### config.mk
export PLATFORM = asap7
export DESIGN_NAME = booth_arbitro_secuenciador
export DESIGN_NICKNAME = d
export VERILOG_FILES = /design/src/rtl/booth_arbitro_secuenciador.sv
export SDC_FILE = /design/constraint.sdc
export NUM_CORES = 1
export LEC_CHECK = 0
export ABC_CLOCK_PERIOD_IN_PS = 635
export BUFFER_PORTS_ARGS = -buffer_cell BUFx2_ASAP7_75t_R
export CORE_MARGIN = 0.75
export CORE_UTILIZATION = 35
export CORNER = WC
export CTS_CLUSTER_SIZE = 28
export DETAILED_ROUTE_END_ITERATION = 8
export PLACE_DENSITY_LB_ADDON = 0.15
export SLEW_MARGIN = 20
export SYNTH_ARGS = -nofsm -noshare
export SYNTH_HDL_FRONTEND = slang
export SYNTH_SLANG_ARGS = --single-unit
### constraint.sdc
# times in ps, capacitances in fF
create_clock -name clk -period 635 [get_ports clk]
set_input_delay 95.25 -clock clk [delete_from_list [all_inputs] [get_ports clk]]
set_output_delay 95.25 -clock clk [all_outputs]
set_load 5 [all_outputs]
### src/rtl/booth_arbitro_secuenciador.sv
// Round-robin arbiter plus counter-driven sequencer for a shared radix-2 Booth datapath.
// One operation: LOAD, N x (EVAL, SHIFT), DONE; strobes decode from state.
module booth_arbitro_secuenciador #(
  parameter int N     = 8,
  parameter int CNT_W = 4
) (
  input  logic clk,
  input  logic reset,
  input  logic req0,
  input  logic req1,
  input  logic q0,
  input  logic qsub1,
  output logic sel,
  output logic busy,
  output logic CargaQ,
  output logic CargaM,
  output logic ResetA,
  output logic CargaA,
  output logic Resta,
  output logic DesplazaAQ,
  output logic done0,
  output logic done1
);

  typedef enum logic [2:0] {
    IDLE  = 3'd0,
    LOAD  = 3'd1,
    EVAL  = 3'd2,
    SHIFT = 3'd3,
    DONE  = 3'd4
  } state_t;

  state_t           state_q, state_d;
  logic [CNT_W-1:0] cnt_q, cnt_d;
  logic             sel_q, sel_d;
  logic             last_q, last_d;
  logic             winner;

  // last_q resets to 1 so requester 0 wins the first tie.
  always_ff @(posedge clk or posedge reset) begin
    if (reset) begin
      state_q <= IDLE;
      cnt_q   <= '0;
      sel_q   <= 1'b0;
      last_q  <= 1'b1;
    end else begin
      state_q <= state_d;
      cnt_q   <= cnt_d;
      sel_q   <= sel_d;
      last_q  <= last_d;
    end
  end

  always_comb begin
    state_d    = state_q;
    cnt_d      = cnt_q;
    sel_d      = sel_q;
    last_d     = last_q;
    winner     = (req0 && req1) ? ~last_q : req1;
    CargaQ     = 1'b0;
    CargaM     = 1'b0;
    ResetA     = 1'b0;
    CargaA     = 1'b0;
    Resta      = 1'b0;
    DesplazaAQ = 1'b0;
    done0      = 1'b0;
    done1      = 1'b0;
    case (state_q)
      IDLE: begin
        if (req0 || req1) begin
          sel_d   = winner;
          last_d  = winner;
          state_d = LOAD;
        end
      end
      LOAD: begin
        CargaQ  = 1'b1;
        CargaM  = 1'b1;
        ResetA  = 1'b1;
        cnt_d   = CNT_W'(N);
        state_d = EVAL;
      end
      EVAL: begin
        // Booth pair 01 adds M, 10 subtracts M, 00/11 leave A alone.
        CargaA  = q0 ^ qsub1;
        Resta   = q0 & ~qsub1;
        state_d = SHIFT;
      end
      SHIFT: begin
        DesplazaAQ = 1'b1;
        cnt_d      = cnt_q - CNT_W'(1);
        state_d    = (cnt_q == CNT_W'(1)) ? DONE : EVAL;
      end
      DONE: begin
        done0   = ~sel_q;
        done1   = sel_q;
        state_d = IDLE;
      end
      default: state_d = IDLE;
    endcase
  end

  assign sel  = sel_q;
  assign busy = (state_q != IDLE);

endmodule

### asap7_excerpts/config.mk
# Some lines of asap7/config.mk
# A value set with ?= is a default, which the design's own settings replace.
export DONT_USE_CELLS          = *x1p*_ASAP7* *xp*_ASAP7*
export DONT_USE_CELLS          += SDF* ICG*
export IO_PLACER_H             ?= M4
export IO_PLACER_V             ?= M5
export MIN_ROUTING_LAYER       ?= M2
export MIN_CLK_ROUTING_LAYER   ?= M4
export MAX_ROUTING_LAYER       ?= M7
### asap7_excerpts/tech.lef
# Some lines of asap7/lef/asap7_tech_1x_201209.lef
LAYER M2
  TYPE ROUTING ;
  DIRECTION HORIZONTAL ;
  WIDTH 0.018 ;
  PITCH 0.045 0.036 ;
END M2
LAYER M3
  TYPE ROUTING ;
  DIRECTION VERTICAL ;
  PITCH 0.036 ;
  WIDTH 0.018 ;
END M3
LAYER M4
  TYPE ROUTING ;
  DIRECTION HORIZONTAL ;
  PITCH 0.048 ;
  WIDTH 0.024 ;
END M4
LAYER M5
  TYPE ROUTING ;
  DIRECTION VERTICAL ;
  PITCH 0.048 ;
  WIDTH 0.024 ;
END M5
LAYER M6
  TYPE ROUTING ;
  DIRECTION HORIZONTAL ;
  PITCH 0.064 ;
  WIDTH 0.032 ;
END M6
LAYER M7
  TYPE ROUTING ;
  DIRECTION VERTICAL ;
  PITCH 0.064 ;
  WIDTH 0.032 ;
  TYPE ROUTING ;
  DIRECTION VERTICAL ;
END M7
# Some lines of asap7/lef/asap7sc7p5t_28_R_1x_220121a.lef
SITE asap7sc7p5t
  CLASS CORE ;
  SIZE 0.054 BY 0.270 ;
END asap7sc7p5t
### asap7_excerpts/setRC.tcl
# Some lines of asap7/setRC.tcl
# Resistance in kohm and capacitance in fF, per um of wire. Final timing uses extracted values instead.
set_layer_rc -layer M2 -resistance 4.62311E-02 -capacitance 1.84542E-01
set_layer_rc -layer M3 -resistance 3.63251E-02 -capacitance 1.53955E-01
set_layer_rc -layer M4 -resistance 2.03083E-02 -capacitance 1.89434E-01
set_layer_rc -layer M5 -resistance 1.93005E-02 -capacitance 1.71593E-01
set_layer_rc -layer M6 -resistance 1.18619E-02 -capacitance 1.76146E-01
set_layer_rc -layer M7 -resistance 1.25311E-02 -capacitance 1.47030E-01
set_wire_rc -signal -resistance 3.23151E-02 -capacitance 1.73323E-01
set_wire_rc -clock -resistance 5.13971E-02 -capacitance 1.44549E-01
### asap7_excerpts/cells.lib
/* Parts of the Liberty data used for synthesis and timing (excerpt, values as in the source).
   Cells: for some kinds of gate, the type with the most instances after synthesis of run 1. Some
   cells of the worst setup path after layout of run 1 are included. Some of that path's arcs have
   their delay table, in full. Units and nominal conditions, the same in each file, are given once.
   Everything else is left out. */
/* asap7/lib/NLDM/asap7sc7p5t_AO_RVT_SS_nldm_211120.lib.gz */
library (asap7sc7p5t_AO_RVT_SS_nldm_211120) {
  delay_model : table_lookup;
  capacitive_load_unit (1,ff);
  leakage_power_unit : "1pW";
  time_unit : "1ps";
  voltage_unit : "1V";
  nom_temperature : 100;
  nom_voltage : 0.63;
  operating_conditions (PVT_0P63V_100C) {
    process : 1;
    temperature : 100;
    voltage : 0.63;
  }
  cell (AO21x1_ASAP7_75t_R) {
    area : 0.08748;
    leakage_power () {
      value : 1595.57;
    }
    pin (Y) {
      direction : output;
      function : "(A1 * A2) + (B)";
    }
    pin (A1) {
      direction : input;
      capacitance : 0.514506;
    }
    pin (A2) {
      direction : input;
      capacitance : 0.528252;
    }
    pin (B) {
      direction : input;
      capacitance : 0.529141;
    }
  }
}
/* asap7/lib/NLDM/asap7sc7p5t_INVBUF_RVT_SS_nldm_220122.lib.gz */
library (asap7sc7p5t_INVBUF_RVT_SS_nldm_211120) {
  lu_table_template (delay_template_7x7_x1) {
    variable_1 : input_net_transition;
    variable_2 : total_output_net_capacitance;
  }
  cell (BUFx2_ASAP7_75t_R) {
    area : 0.0729;
    pin (Y) {
      direction : output;
      function : "A";
      timing () {
        related_pin : "A";
        timing_sense : positive_unate;
        timing_type : combinational;
        cell_rise (delay_template_7x7_x1) {
          index_1 ("5, 10, 20, 40, 80, 160, 320");
          index_2 ("1.44, 2.88, 5.76, 11.52, 23.04, 46.08, 92.16");
          values ( \
            "24.4071, 29.7048, 39.3654, 58.0474, 95.0163, 168.819, 316.285", \
            "26.3042, 31.6256, 41.1868, 59.9505, 96.839, 170.67, 318.201", \
            "29.897, 35.1704, 44.8399, 63.53, 100.531, 174.337, 321.807", \
            "36.702, 41.9959, 51.6744, 70.2806, 107.291, 181.112, 328.579", \
            "46.8935, 52.3365, 62.1418, 80.8792, 117.768, 191.583, 339.081", \
            "60.9308, 66.7068, 76.5867, 95.437, 132.318, 205.994, 353.48", \
            "79.8397, 86.3696, 96.8407, 115.442, 152.355, 226.391, 373.977" \
          );
        }
      }
    }
    pin (A) {
      direction : input;
      capacitance : 0.5065;
    }
  }
  cell (INVx1_ASAP7_75t_R) {
    area : 0.04374;
    leakage_power () {
      value : 707.158;
    }
    pin (Y) {
      direction : output;
      function : "!A";
      timing () {
        related_pin : "A";
        timing_sense : negative_unate;
        timing_type : combinational;
        cell_rise (delay_template_7x7_x1) {
          index_1 ("5, 10, 20, 40, 80, 160, 320");
          index_2 ("0.72, 1.44, 2.88, 5.76, 11.52, 23.04, 46.08");
          values ( \
            "9.93603, 14.6233, 23.8787, 42.3144, 79.1168, 152.711, 299.817", \
            "11.7055, 16.4251, 25.6911, 44.1006, 80.8881, 154.471, 301.598", \
            "15.21, 20.0288, 29.3156, 47.7034, 84.4857, 158.116, 305.027", \
            "20.1677, 26.8262, 36.9058, 55.3468, 92.0173, 165.379, 312.396", \
            "26.7299, 36.0015, 49.924, 70.5385, 107.323, 180.453, 327.172", \
            "35.0102, 47.861, 67.3146, 96.2208, 137.845, 211.234, 357.597", \
            "45.5214, 63.2034, 89.6068, 130.32, 188.379, 272.288, 419.513" \
          );
        }
      }
    }
    pin (A) {
      direction : input;
      capacitance : 0.578766;
    }
  }
}
/* asap7/lib/NLDM/asap7sc7p5t_OA_RVT_SS_nldm_211120.lib.gz */
library (asap7sc7p5t_OA_RVT_SS_nldm_211120) {
  cell (OAI21x1_ASAP7_75t_R) {
    area : 0.11664;
    leakage_power () {
      value : 1909.21;
    }
    pin (Y) {
      direction : output;
      function : "(!A1 * !A2) + (!B)";
    }
    pin (A1) {
      direction : input;
      capacitance : 1.02824;
    }
    pin (A2) {
      direction : input;
      capacitance : 0.874367;
    }
    pin (B) {
      direction : input;
      capacitance : 1.16756;
    }
  }
}
/* asap7/lib/NLDM/asap7sc7p5t_SEQ_RVT_SS_nldm_220123.lib */
library (asap7sc7p5t_SEQ_RVT_SS_nldm_220123) {
  lu_table_template (delay_template_7x7) {
    variable_1 : input_net_transition;
    variable_2 : total_output_net_capacitance;
  }
  cell (DFFASRHQNx1_ASAP7_75t_R) {
    area : 0.37908;
    leakage_power () {
      value : 4004.39;
    }
    pin (QN) {
      direction : output;
      function : "IQN";
      timing () {
        related_pin : "CLK";
        timing_sense : non_unate;
        timing_type : rising_edge;
        cell_rise (delay_template_7x7) {
          index_1 ("5, 10, 20, 40, 80, 160, 320");
          index_2 ("0.72, 1.44, 2.88, 5.76, 11.52, 23.04, 46.08");
          values ( \
            "75.4111, 83.5419, 97.0244, 119.339, 158.132, 232.379, 380.235", \
            "77.2531, 85.3986, 98.8772, 121.191, 159.987, 234.236, 382.081", \
            "80.9714, 89.1247, 102.605, 124.919, 163.711, 237.961, 385.814", \
            "87.9139, 96.0466, 109.524, 131.846, 170.7, 245.036, 392.446", \
            "98.813, 106.946, 120.426, 142.748, 181.592, 255.913, 403.476", \
            "114.235, 122.371, 135.837, 158.144, 196.988, 271.286, 418.959", \
            "135.732, 143.872, 157.338, 179.663, 218.5, 292.651, 440.443" \
          );
        }
      }
    }
    pin (CLK) {
      direction : input;
      capacitance : 0.433982;
    }
    pin (D) {
      direction : input;
      capacitance : 0.527811;
    }
    pin (RESETN) {
      direction : input;
      capacitance : 0.704025;
    }
    pin (SETN) {
      direction : input;
      capacitance : 1.02641;
    }
    ff (IQN,IQNN) {
      clear : "!SETN";
      clocked_on : "CLK";
      next_state : "!D";
      preset : "!RESETN";
    }
  }
}
/* asap7/lib/NLDM/asap7sc7p5t_SIMPLE_RVT_SS_nldm_211120.lib.gz */
library (asap7sc7p5t_SIMPLE_RVT_SS_nldm_211120) {
  cell (AND3x1_ASAP7_75t_R) {
    area : 0.08748;
    leakage_power () {
      value : 1507.8;
    }
    pin (Y) {
      direction : output;
      function : "(A * B * C)";
    }
    pin (A) {
      direction : input;
      capacitance : 0.548668;
    }
    pin (B) {
      direction : input;
      capacitance : 0.511133;
    }
    pin (C) {
      direction : input;
      capacitance : 0.510343;
    }
  }
}
# Cells and area after synthesis of run 1, for the excerpt's cell types
# lib_cell count area_um2
set synth_cell_usage {}
lappend synth_cell_usage {INVx1 11 0.481}
lappend synth_cell_usage {DFFASRHQNx1 9 3.412}
lappend synth_cell_usage {AND3x1 7 0.612}
lappend synth_cell_usage {OAI21x1 3 0.350}
lappend synth_cell_usage {AO21x1 3 0.262}
lappend synth_cell_usage {BUFx2 3 0.219}
lappend synth_cell_usage {{types not in the excerpt (17)} 28 3.062}
lappend synth_cell_usage {total 64 8.398}

# Slew, load and delay along the final worst setup path of run 1
# Extracted parasitics: loads include the wires, and delays are computed at the effective capacitance, not at the whole load.
dict set report layout_path_start {
  path_kind {register to output}
  launch_clock_arrival_ps 56.8
}
# lib_cell pins edges input_wire_delay_ps input_slew_ps fanout load_fF cell_delay_ps t_out_ps
set layout_path_arcs {}
lappend layout_path_arcs {DFFASRHQNx1 {CLK to QN} {rise to rise} 0.0 28.1 11 7.40 137.9 194.8}
lappend layout_path_arcs {INVx1 {A to Y} {rise to fall} 1.6 127.8 8 5.24 71.0 267.4}
lappend layout_path_arcs {OR4x1 {C to Y} {fall to fall} 0.2 83.7 1 0.69 68.7 336.3}
lappend layout_path_arcs {INVx1 {A to Y} {fall to rise} 0.0 24.2 1 0.62 15.5 351.8}
lappend layout_path_arcs {BUFx2 {A to Y} {rise to rise} 0.1 16.7 1 5.10 41.2 393.1}
dict set report layout_path_end {
  t_arrival_ps 393.5
  t_required_ps 539.8
  setup_slack_ps 146.2
}

==> results of run 1 <==
-- per-layer routing --
metal	GRT usage	vias to the layer above	part of all wire
M1	-	248	-
M4	0.0185	11	0.11
M2	0.115	338	0.41
M6	0	0	0
M7	0	-	0
M5	0.0277	0	0.034
M3	0.0837	44	0.45
-- through the flow --
step / util / total power, mW
after floorplan: - / 0.0724
after global placement: 0.454 / 0.0731
after detailed placement: 0.454 / 0.0730
after CTS: 0.467 / 0.0827
after global routing: 0.467 / 0.0860
final: 0.467 / 0.0823
-- path summary, 6_finish.rpt --
kind / end / start
setup / recovery: done1 / state_q[0]$_DFFE_PP0P_
hold / removal: cnt_q[1]$_DFFE_PP0P_ / reset
setup reg to reg: state_q[2]$_DFFE_PP0P_ / state_q[0]$_DFFE_PP0P_
hold reg to reg: sel$_DFFE_PP0P_ / sel$_DFFE_PP0P_
max in group asynchronous: last_q$_DFFE_PP1P_ / reset
min in group clk: sel$_DFFE_PP0P_ / req0
-- state kept, by name, indices dropped and copies added, names as in the netlist --
register / count
cnt_q: 4
last_q: 1
sel: 1
state_q: 3
-- cell type report --
type,instances,area [um2]
Fill cell,132,11.9
Timing Repair Buffer,15,1.09
Clock buffer,4,0.292
Tie cell,9,0.394
Multi-Input combinational cell,36,3.75
Inverter,11,0.481
Tap cell,34,0.991
Sequential cell,9,3.41
-- logic make-up (layout without fill, tap and decap cells) --
kind of cell / count (synthesis) / count (layout) / share of synthesized area
XOR/XNOR: 1 / 1 / 0.0191
AO/OA/AOI/OAI: 11 / 11 / 0.151
buffers and inverters: 18 / 30 / 0.142
flip-flops: 9 / 9 / 0.406
other: 1 / 9 / 0.00521
AND/OR/NAND/NOR: 24 / 24 / 0.276
-- worst max-delay path: cells and delay by family (launching register included) --
family / cells / cell delay [ps]
simple gates: 1 / 69
flops: 1 / 138
buf+inv: 3 / 128
-- power by group through the flow --
| stage | Clock (mW) | Sequential, mW | Combinational [mW] |
|---|---|---|---|
| detailed placement | 0 | 0.0334 | 0.0396 |
| floorplan | 0 | 0.0276 | 0.0448 |
| global placement | 0 | 0.0333 | 0.0398 |
| CTS | 0.00983 | 0.0331 | 0.0397 |
| global route | 0.0104 | 0.0341 | 0.0415 |
| finish | 0.00962 | 0.0332 | 0.0395 |
-- cells in the final DEF, fill, tap and decap left out, types with 3 or more instances in the layout --
master       count
DFFASRHQNx1      9
OAI21x1          3
AO21x1           3
OR3x1            3
TIEHIx1          9
INVx1           11
AND4x1           5
AND3x1           7
BUFx2           19
==> impl_metrics.env, run 1 <==
export IMPL_fin_crit_sh=0.770
export IMPL_grt_max_degree=16
export IMPL_drtPass1Iterations=2
export IMPL_start_kind="flip-flop"
export IMPL_slew_headroom=0.481
export IMPL_postCtsHoldBufs=0
export IMPL_setup_slack_ps=146
export IMPL_fp_coreArea_um2=22.3
export IMPL_start_util=0.376
export IMPL_post_route_drc_count=0
export IMPL_wl_m3_um=66
export IMPL_synth_area_leader_cell="DFFASRHQNx1"
export IMPL_power_frac_comb=0.480
export IMPL_drt_total_wl_um=148
export IMPL_worst_slew_pin_slew_ps=166
export IMPL_cts_root_buf="BUFx2"
export IMPL_hold_class="in2async"
export IMPL_status="finished, final reports clean"
export IMPL_wl_m4_um=16
export IMPL_ios=16
export IMPL_setup_viol=0
export IMPL_p_sw_mw=0.0358
export IMPL_ctsResizeCount=0
export IMPL_rsz0062_at_grt="false"
export IMPL_rows=17
export IMPL_cp_max_fo=11
export IMPL_cts_buffers=3
export IMPL_tns_ps=0
export IMPL_critical_path_max_stage_delay_ps=138
export IMPL_fin_nets=91
export IMPL_syn_to_final_growth_pct=24.0
export IMPL_r2r_setup_slack_ps=279
export IMPL_num_antenna_cells=0
export IMPL_grt_pass1_vias=623
export IMPL_max_freq_mhz=2050
export IMPL_die_area_um2=40.9
export IMPL_finalHoldViolations=0
export IMPL_fp_dieH_um=6.40
export IMPL_path_clk_slew_ps=28
export IMPL_synth_area_leaders="DFFASRHQNx1 (41%), AND3x1 (7.3%), AND4x1 (6.1%)"
export IMPL_grt_overflow_total=0
export IMPL_cts_tree="built"
export IMPL_ant_nets=0
export IMPL_ys_seq_area_frac=0.406
export IMPL_vdd_ir_drop_max_mv=2.68
export IMPL_place_inst=114
export IMPL_holdWs_ps=61.0
export IMPL_clk_latency_ps=57
export IMPL_port_buffers=15
export IMPL_grt_use_total=0.0494
export IMPL_maxCapViolCount=0
export IMPL_placed_area_um2=10.1
export IMPL_postSynth_asyncResetShare=1.00
export IMPL_htreeDepth=1
export IMPL_drt_m2_wl_um=60
export IMPL_synth_area_um2=8.40
export IMPL_dr_total_vias=641
export IMPL_grt_pass1_wl_um=255
export IMPL_syn_inst=64
export IMPL_crit_top_cell="INVx1"
export IMPL_drive_above_1_share=0.298
export IMPL_fin_area_um2=10.4
export IMPL_dp_hpwl_um=114
export IMPL_gp_congestion=0.508
export IMPL_die_x_um=6.40
export IMPL_drtIter0Drc=32
export IMPL_crit_path_end_kind="output port"
export IMPL_preCtsSetupSlack_ps=218
export IMPL_reg2reg_depth=3
export IMPL_period_minus_slack_ps=489
export IMPL_synth_ff_type="DFFASRHQNx1"
export IMPL_pwr_share_seq=0.403
export IMPL_power_leakage_nw=90.3
export IMPL_synth_avg_cell_area_um2=0.131
export IMPL_ys_seq_elements=9
export IMPL_skew_ps=3.19
export IMPL_cts_setup_buffers=0
export IMPL_yosysMostFrequentCell="INVx1"
export IMPL_yosysWarnings=1
export IMPL_critPathRequiredTime_ps=540
export IMPL_slew_viol_final=0
export IMPL_worstSetupPathType="reg2out"
export IMPL_yosys_area_top_type_share=0.406
export IMPL_final_cells=118
export IMPL_clock_sinks=9
export IMPL_cp_slowest_cell="DFFASRHQNx1"
export IMPL_cts_max_path_buffers=2
export IMPL_power_per_cell_area_mw_per_mm2=7910
export IMPL_netSwitchingFraction=0.436
export IMPL_path_cells="INVx1 > OR4x1 > INVx1 > BUFx2"
export IMPL_detail_route_wl_per_cell_um=1.25
export IMPL_clkPwrFrac=0.117
export IMPL_p_int_mw=0.0464
export IMPL_avgViaCountPerCell=5.43
export IMPL_synth_commonest_cells="INVx1 (11), DFFASRHQNx1 (9), AND3x1 (7)"
export IMPL_ys_types=23
export IMPL_arrival_ps=394
Note: power is estimated with default switching activity, not from simulation.
==> run 2: changes to the inputs <==
Settings changed: ABC_CLOCK_PERIOD_IN_PS 635 to 492.
Clock period 635 ps to 492 ps, I/O delays scaled along.
==> impl_metrics.env, run 2 (synthesis results as in run 1) <==
export IMPL_skew_ps=3.42
export IMPL_layout_commonest_cell="BUFx2"
export IMPL_post_route_drc_count=0
export IMPL_cts_max_path_buffers=2
export IMPL_final_cells=121
export IMPL_cts_tree="built"
export IMPL_drt_total_wl_um=153
export IMPL_worst_slew_pin_slew_ps=128
export IMPL_die_area_um2=40.9
export IMPL_slew_headroom=0.600
export IMPL_startpoint="state_q[2]$_DFFE_PP0P_"
export IMPL_grt_overflow_total=0
export IMPL_finalHoldViolations=0
export IMPL_drtIter0Drc=17
export IMPL_reg2reg_depth=4
export IMPL_start_kind="flip-flop"
export IMPL_clk_latency_ps=57
export IMPL_postCtsHoldBufs=0
export IMPL_rsz0062_at_grt="false"
export IMPL_placed_area_um2=10.3
export IMPL_power_per_cell_area_mw_per_mm2=10200
export IMPL_drive_above_1_share=0.322
export IMPL_power_leakage_nw=94.4
export IMPL_ios=16
export IMPL_grt_use_total=0.0497
export IMPL_r2r_start="state_q[2]$_DFFE_PP0P_"
export IMPL_worst_r2r_endpoint="sel$_DFFE_PP0P_"
export IMPL_drtPass1Iterations=2
export IMPL_rows=17
export IMPL_worstSetupPathType="reg2out"
export IMPL_syn_to_final_growth_pct=26.6
export IMPL_grt_max_degree=11
export IMPL_busiest_layer="M2"
export IMPL_port_buffers=15
export IMPL_status="finished, final reports clean"
export IMPL_grt_pass1_vias=596
export IMPL_max_freq_mhz=2280
export IMPL_fp_coreArea_um2=22.3
export IMPL_die_x_um=6.40
export IMPL_maxCapViolCount=0
export IMPL_cts_root_buf="BUFx2"
export IMPL_critPathRequiredTime_ps=418
export IMPL_grt_use_m3=0.0844
export IMPL_gr_usage_m4=0.0237
export IMPL_tns_ps=0
export IMPL_period_minus_slack_ps=438
export IMPL_avgViaCountPerCell=5.38
export IMPL_cts_setup_buffers=0
export IMPL_fin_area_um2=10.6
export IMPL_fin_nets=94
export IMPL_top_regs="cnt_q x4, state_q x3"
export IMPL_gp_congestion=0.484
export IMPL_slew_viol_final=0
export IMPL_vdd_ir_drop_max_mv=3.35
export IMPL_r2r_setup_slack_ps=176
export IMPL_final_cell_mix="BUFx2 (22), INVx1 (11), DFFASRHQNx1 (9), TIEHIx1 (9), AND3x1 (7)"
export IMPL_fill_cells=133
export IMPL_path_clk_slew_ps=28
export IMPL_ant_nets=0
export IMPL_holdWs_ps=42.1
export IMPL_detail_route_wl_per_cell_um=1.26
export IMPL_ctsResizeCount=0
export IMPL_grt_pass1_wl_um=250
export IMPL_start_util=0.376
export IMPL_cts_buffers=3
export IMPL_place_inst=117
export IMPL_cp_max_fo=8
export IMPL_crit_path_end_kind="output port"
export IMPL_dr_total_vias=651
export IMPL_utilization=0.476
export IMPL_hold_class="in2async"
export IMPL_htreeDepth=1
export IMPL_clock_sinks=9
export IMPL_fp_dieH_um=6.40
export IMPL_use_m2=0.108
export IMPL_fin_crit_sh=0.891
export IMPL_arrival_ps=365
export IMPL_largest_register="cnt_q"
export IMPL_largest_reg_flops=4
export IMPL_setup_viol=0
export IMPL_dp_hpwl_um=117
export IMPL_num_antenna_cells=0
run 2: changes by cell type in the layout (fill, tap and decap cells not counted), sizes merged:
cell	change
BUF	+3
run 2: worst max-delay path by stage:
stage,cells after the start,end,slack [ps]
2_1_floorplan,3,CargaQ,120
3_3_place_gp,4,done1,123
3_5_place_dp,4,done1,122
4_1_cts,4,done1,51
5_1_grt,4,done1,39
6_report,4,done1,54
run 2: worst max-delay path, stage by stage (launching register included):
cell         delay, ps
DFFASRHQNx1        129
BUFx2               63
OR4x1               59
INVx1               14
BUFx2               40
run 2: where the power goes:
part | leakage (nW) | switching (mW) | internal [mW]
registers | 21.7 | 0.0102 | 0.0282
clock network | 3.77 | 0.00597 | 0.00639
logic | 68.9 | 0.0307 | 0.0266
total | 94.4 | 0.0469 | 0.0611
run 2: final cells by class:
| type | instances | area (um2) | area share |
|---|---|---|---|
| clock buffer | 4 | 0.292 | 0.0274 |
| multi-input combinational | 36 | 3.75 | 0.353 |
| tap | 34 | 0.991 | 0.0933 |
| sequential | 9 | 3.41 | 0.321 |
| timing repair buffer | 18 | 1.31 | 0.123 |
| inverter | 11 | 0.481 | 0.0453 |
| tie | 9 | 0.394 | 0.0370 |
run 2: metal layers:
| layer | vias up | wire [um] |
|---|---|---|
| M1 | 254 | - |
| M2 | 360 | 68 |
| M3 | 26 | 69 |
| M4 | 11 | 7 |
| M5 | 0 | 8 |
| M6 | 0 | 0 |
| M7 | - | 0 |
run 2: through the flow:
stage | power (mW) | setup slack (ps)
global route | 0.113 | 39.2
global placement | 0.0958 | 123
finish | 0.108 | 53.6
detailed placement | 0.0960 | 122
CTS | 0.109 | 51.4
floorplan | 0.0935 | 120
==> run 3: changes to the inputs <==
--- a/config.mk
+++ b/config.mk
@@ -7,5 +7,4 @@
 export LEC_CHECK = 0
-export ABC_CLOCK_PERIOD_IN_PS = 492
+export ABC_CLOCK_PERIOD_IN_PS = 415
 export BUFFER_PORTS_ARGS = -buffer_cell BUFx2_ASAP7_75t_R
-export CORE_MARGIN = 0.75
 export CORE_UTILIZATION = 35
==> constraint.sdc (replaced) <==
# times in ps, capacitances in fF
create_clock -name clk -period 415 [get_ports clk]
set_input_delay 20.75 -clock clk [delete_from_list [all_inputs] [get_ports clk]]
set_output_delay 20.75 -clock clk [all_outputs]
set_load 5 [all_outputs]
==> impl_metrics.env, run 3 (synthesis results as in run 1) <==
export IMPL_setup_worst_path_end="done1"
export IMPL_startpoint="state_q[2]$_DFFE_PP0P_"
export IMPL_crit_path_end_kind="output port"
export IMPL_cts_buffers=3
export IMPL_reg2reg_depth=4
export IMPL_grt_use_total=0.0450
export IMPL_vdd_ir_drop_max_mv=4.90
export IMPL_cts_setup_buffers=0
export IMPL_cts_max_path_buffers=2
export IMPL_num_antenna_cells=0
export IMPL_worst_r2r_endpoint="sel$_DFFE_PP0P_"
export IMPL_final_cell_mix="BUFx2 (23), INVx1 (11), DFFASRHQNx1 (9), TIEHIx1 (9), AND3x1 (7)"
export IMPL_clock_sinks=9
export IMPL_arrival_ps=352
export IMPL_ios=16
export IMPL_syn_to_final_growth_pct=27.4
export IMPL_critPathRequiredTime_ps=394
export IMPL_cp_max_fo=10
export IMPL_gp_congestion=0.483
export IMPL_fin_nets=95
export IMPL_drive_above_1_share=0.330
export IMPL_max_freq_mhz=2680
export IMPL_die_x_um=6.90
export IMPL_port_buffers=15
export IMPL_r2r_start="state_q[2]$_DFFE_PP0P_"
export IMPL_fp_coreArea_um2=22.3
export IMPL_slew_headroom=0.623
export IMPL_avgViaCountPerCell=5.33
export IMPL_top_regs="cnt_q x4, state_q x3"
export IMPL_busiest_layer="M2"
export IMPL_status="finished, final reports clean"
export IMPL_power_per_cell_area_mw_per_mm2=12000
export IMPL_fp_dieH_um=6.90
export IMPL_path_clk_slew_ps=28
export IMPL_drtPass1Iterations=2
export IMPL_grt_pass1_vias=599
export IMPL_htreeDepth=1
export IMPL_grt_overflow_total=0
export IMPL_start_util=0.376
export IMPL_grt_use_m3=0.0735
export IMPL_cts_root_buf="BUFx2"
export IMPL_slew_viol_final=0
export IMPL_worstSetupPathType="reg2out"
export IMPL_use_m2=0.104
export IMPL_hold_class="in2reg"
export IMPL_grt_pass1_wl_um=263
export IMPL_worst_slew_pin_slew_ps=121
export IMPL_dr_total_vias=650
export IMPL_fin_crit_sh=0.899
export IMPL_detail_route_wl_per_cell_um=1.30
export IMPL_largest_register="cnt_q"
export IMPL_cts_tree="built"
export IMPL_tns_ps=0
export IMPL_clk_latency_ps=57
export IMPL_r2r_setup_slack_ps=108
export IMPL_ant_nets=0
export IMPL_rows=17
export IMPL_period_minus_slack_ps=373
export IMPL_largest_reg_flops=4
export IMPL_dp_hpwl_um=123
export IMPL_post_route_drc_count=0
export IMPL_start_kind="flip-flop"
export IMPL_setup_viol=0
export IMPL_maxCapViolCount=0
export IMPL_finalHoldViolations=0
export IMPL_drt_total_wl_um=159
export IMPL_drtIter0Drc=8
export IMPL_skew_ps=3.41
export IMPL_rsz0062_at_grt="false"
export IMPL_gr_usage_m4=0.0189
export IMPL_layout_commonest_cell="BUFx2"
export IMPL_grt_max_degree=11
export IMPL_die_area_um2=47.6
export IMPL_power_mw=0.128
export IMPL_power_leakage_nw=95.4
==> run 3: changes by cell type in the layout (fill, tap and decap cells not counted) <==
cell | before | now
BUFx2 | 22 | 23
==> run 3: repair_timing <==
item                      CTS  global route
hold endpoints to repair    8             0
hold buffers                1             0
gates resized for setup     0             0
==> run 3: final cells by class <==
class	count	area, um2
Tie cell	9	0.394
Tap cell	34	0.991
Inverter	11	0.481
Fill cell	131	11.6
Multi-Input combinational cell	36	3.75
Clock buffer	4	0.292
Sequential cell	9	3.41
Timing Repair Buffer	19	1.39
==> run 3: power breakdown <==
group / switching, mW / total [mW] / internal, mW
clock: 0.00716 / 0.0147 / 0.00757
combinational: 0.0365 / 0.0681 / 0.0316
sequential: 0.0119 / 0.0453 / 0.0334
total: 0.0556 / 0.128 / 0.0726
==> run 3: worst min path at each step <==
| stage | from | to | slack [ps] | depth (start not counted) |
|---|---|---|---|---|
| floorplan | reset | cnt_q[0]$_DFFE_PP0P_ | 23 | 1 |
| global placement | reset | cnt_q[3]$_DFFE_PP0P_ | 60 | 2 |
| detailed placement | reset | cnt_q[1]$_DFFE_PP0P_ | 59 | 2 |
| CTS | req0 | sel$_DFFE_PP0P_ | 2 | 4 |
| global route | req0 | sel$_DFFE_PP0P_ | 5 | 4 |
| finish | req0 | sel$_DFFE_PP0P_ | 4 | 4 |
==> run 3: metal layers <==
| metal | wire length, um | up-vias |
|---|---|---|
| M1 | - | 256 |
| M2 | 65 | 333 |
| M3 | 69 | 50 |
| M4 | 15 | 11 |
| M5 | 9 | 0 |
| M6 | 0 | 0 |
| M7 | 0 | - |
==> run 3: worst max-delay path, stage by stage, from the launching register on <==
cell,delay (ps)
DFFASRHQNx1,116
BUFx2,62
OR4x1,60
INVx1,15
BUFx2,41
==> run 3: stage by stage <==
step	area [um2]	cells	setup WS [ps]	util	hold slack, ps
floorplan	8.75	72	96.2	-	23.2
global placement	10.3	117	112	0.463	59.6
detailed placement	10.3	117	108	0.463	59.0
CTS	10.7	122	39.8	0.480	1.73
global route	10.7	122	30.3	0.480	5.12
finish	10.7	122	41.8	0.480	3.70
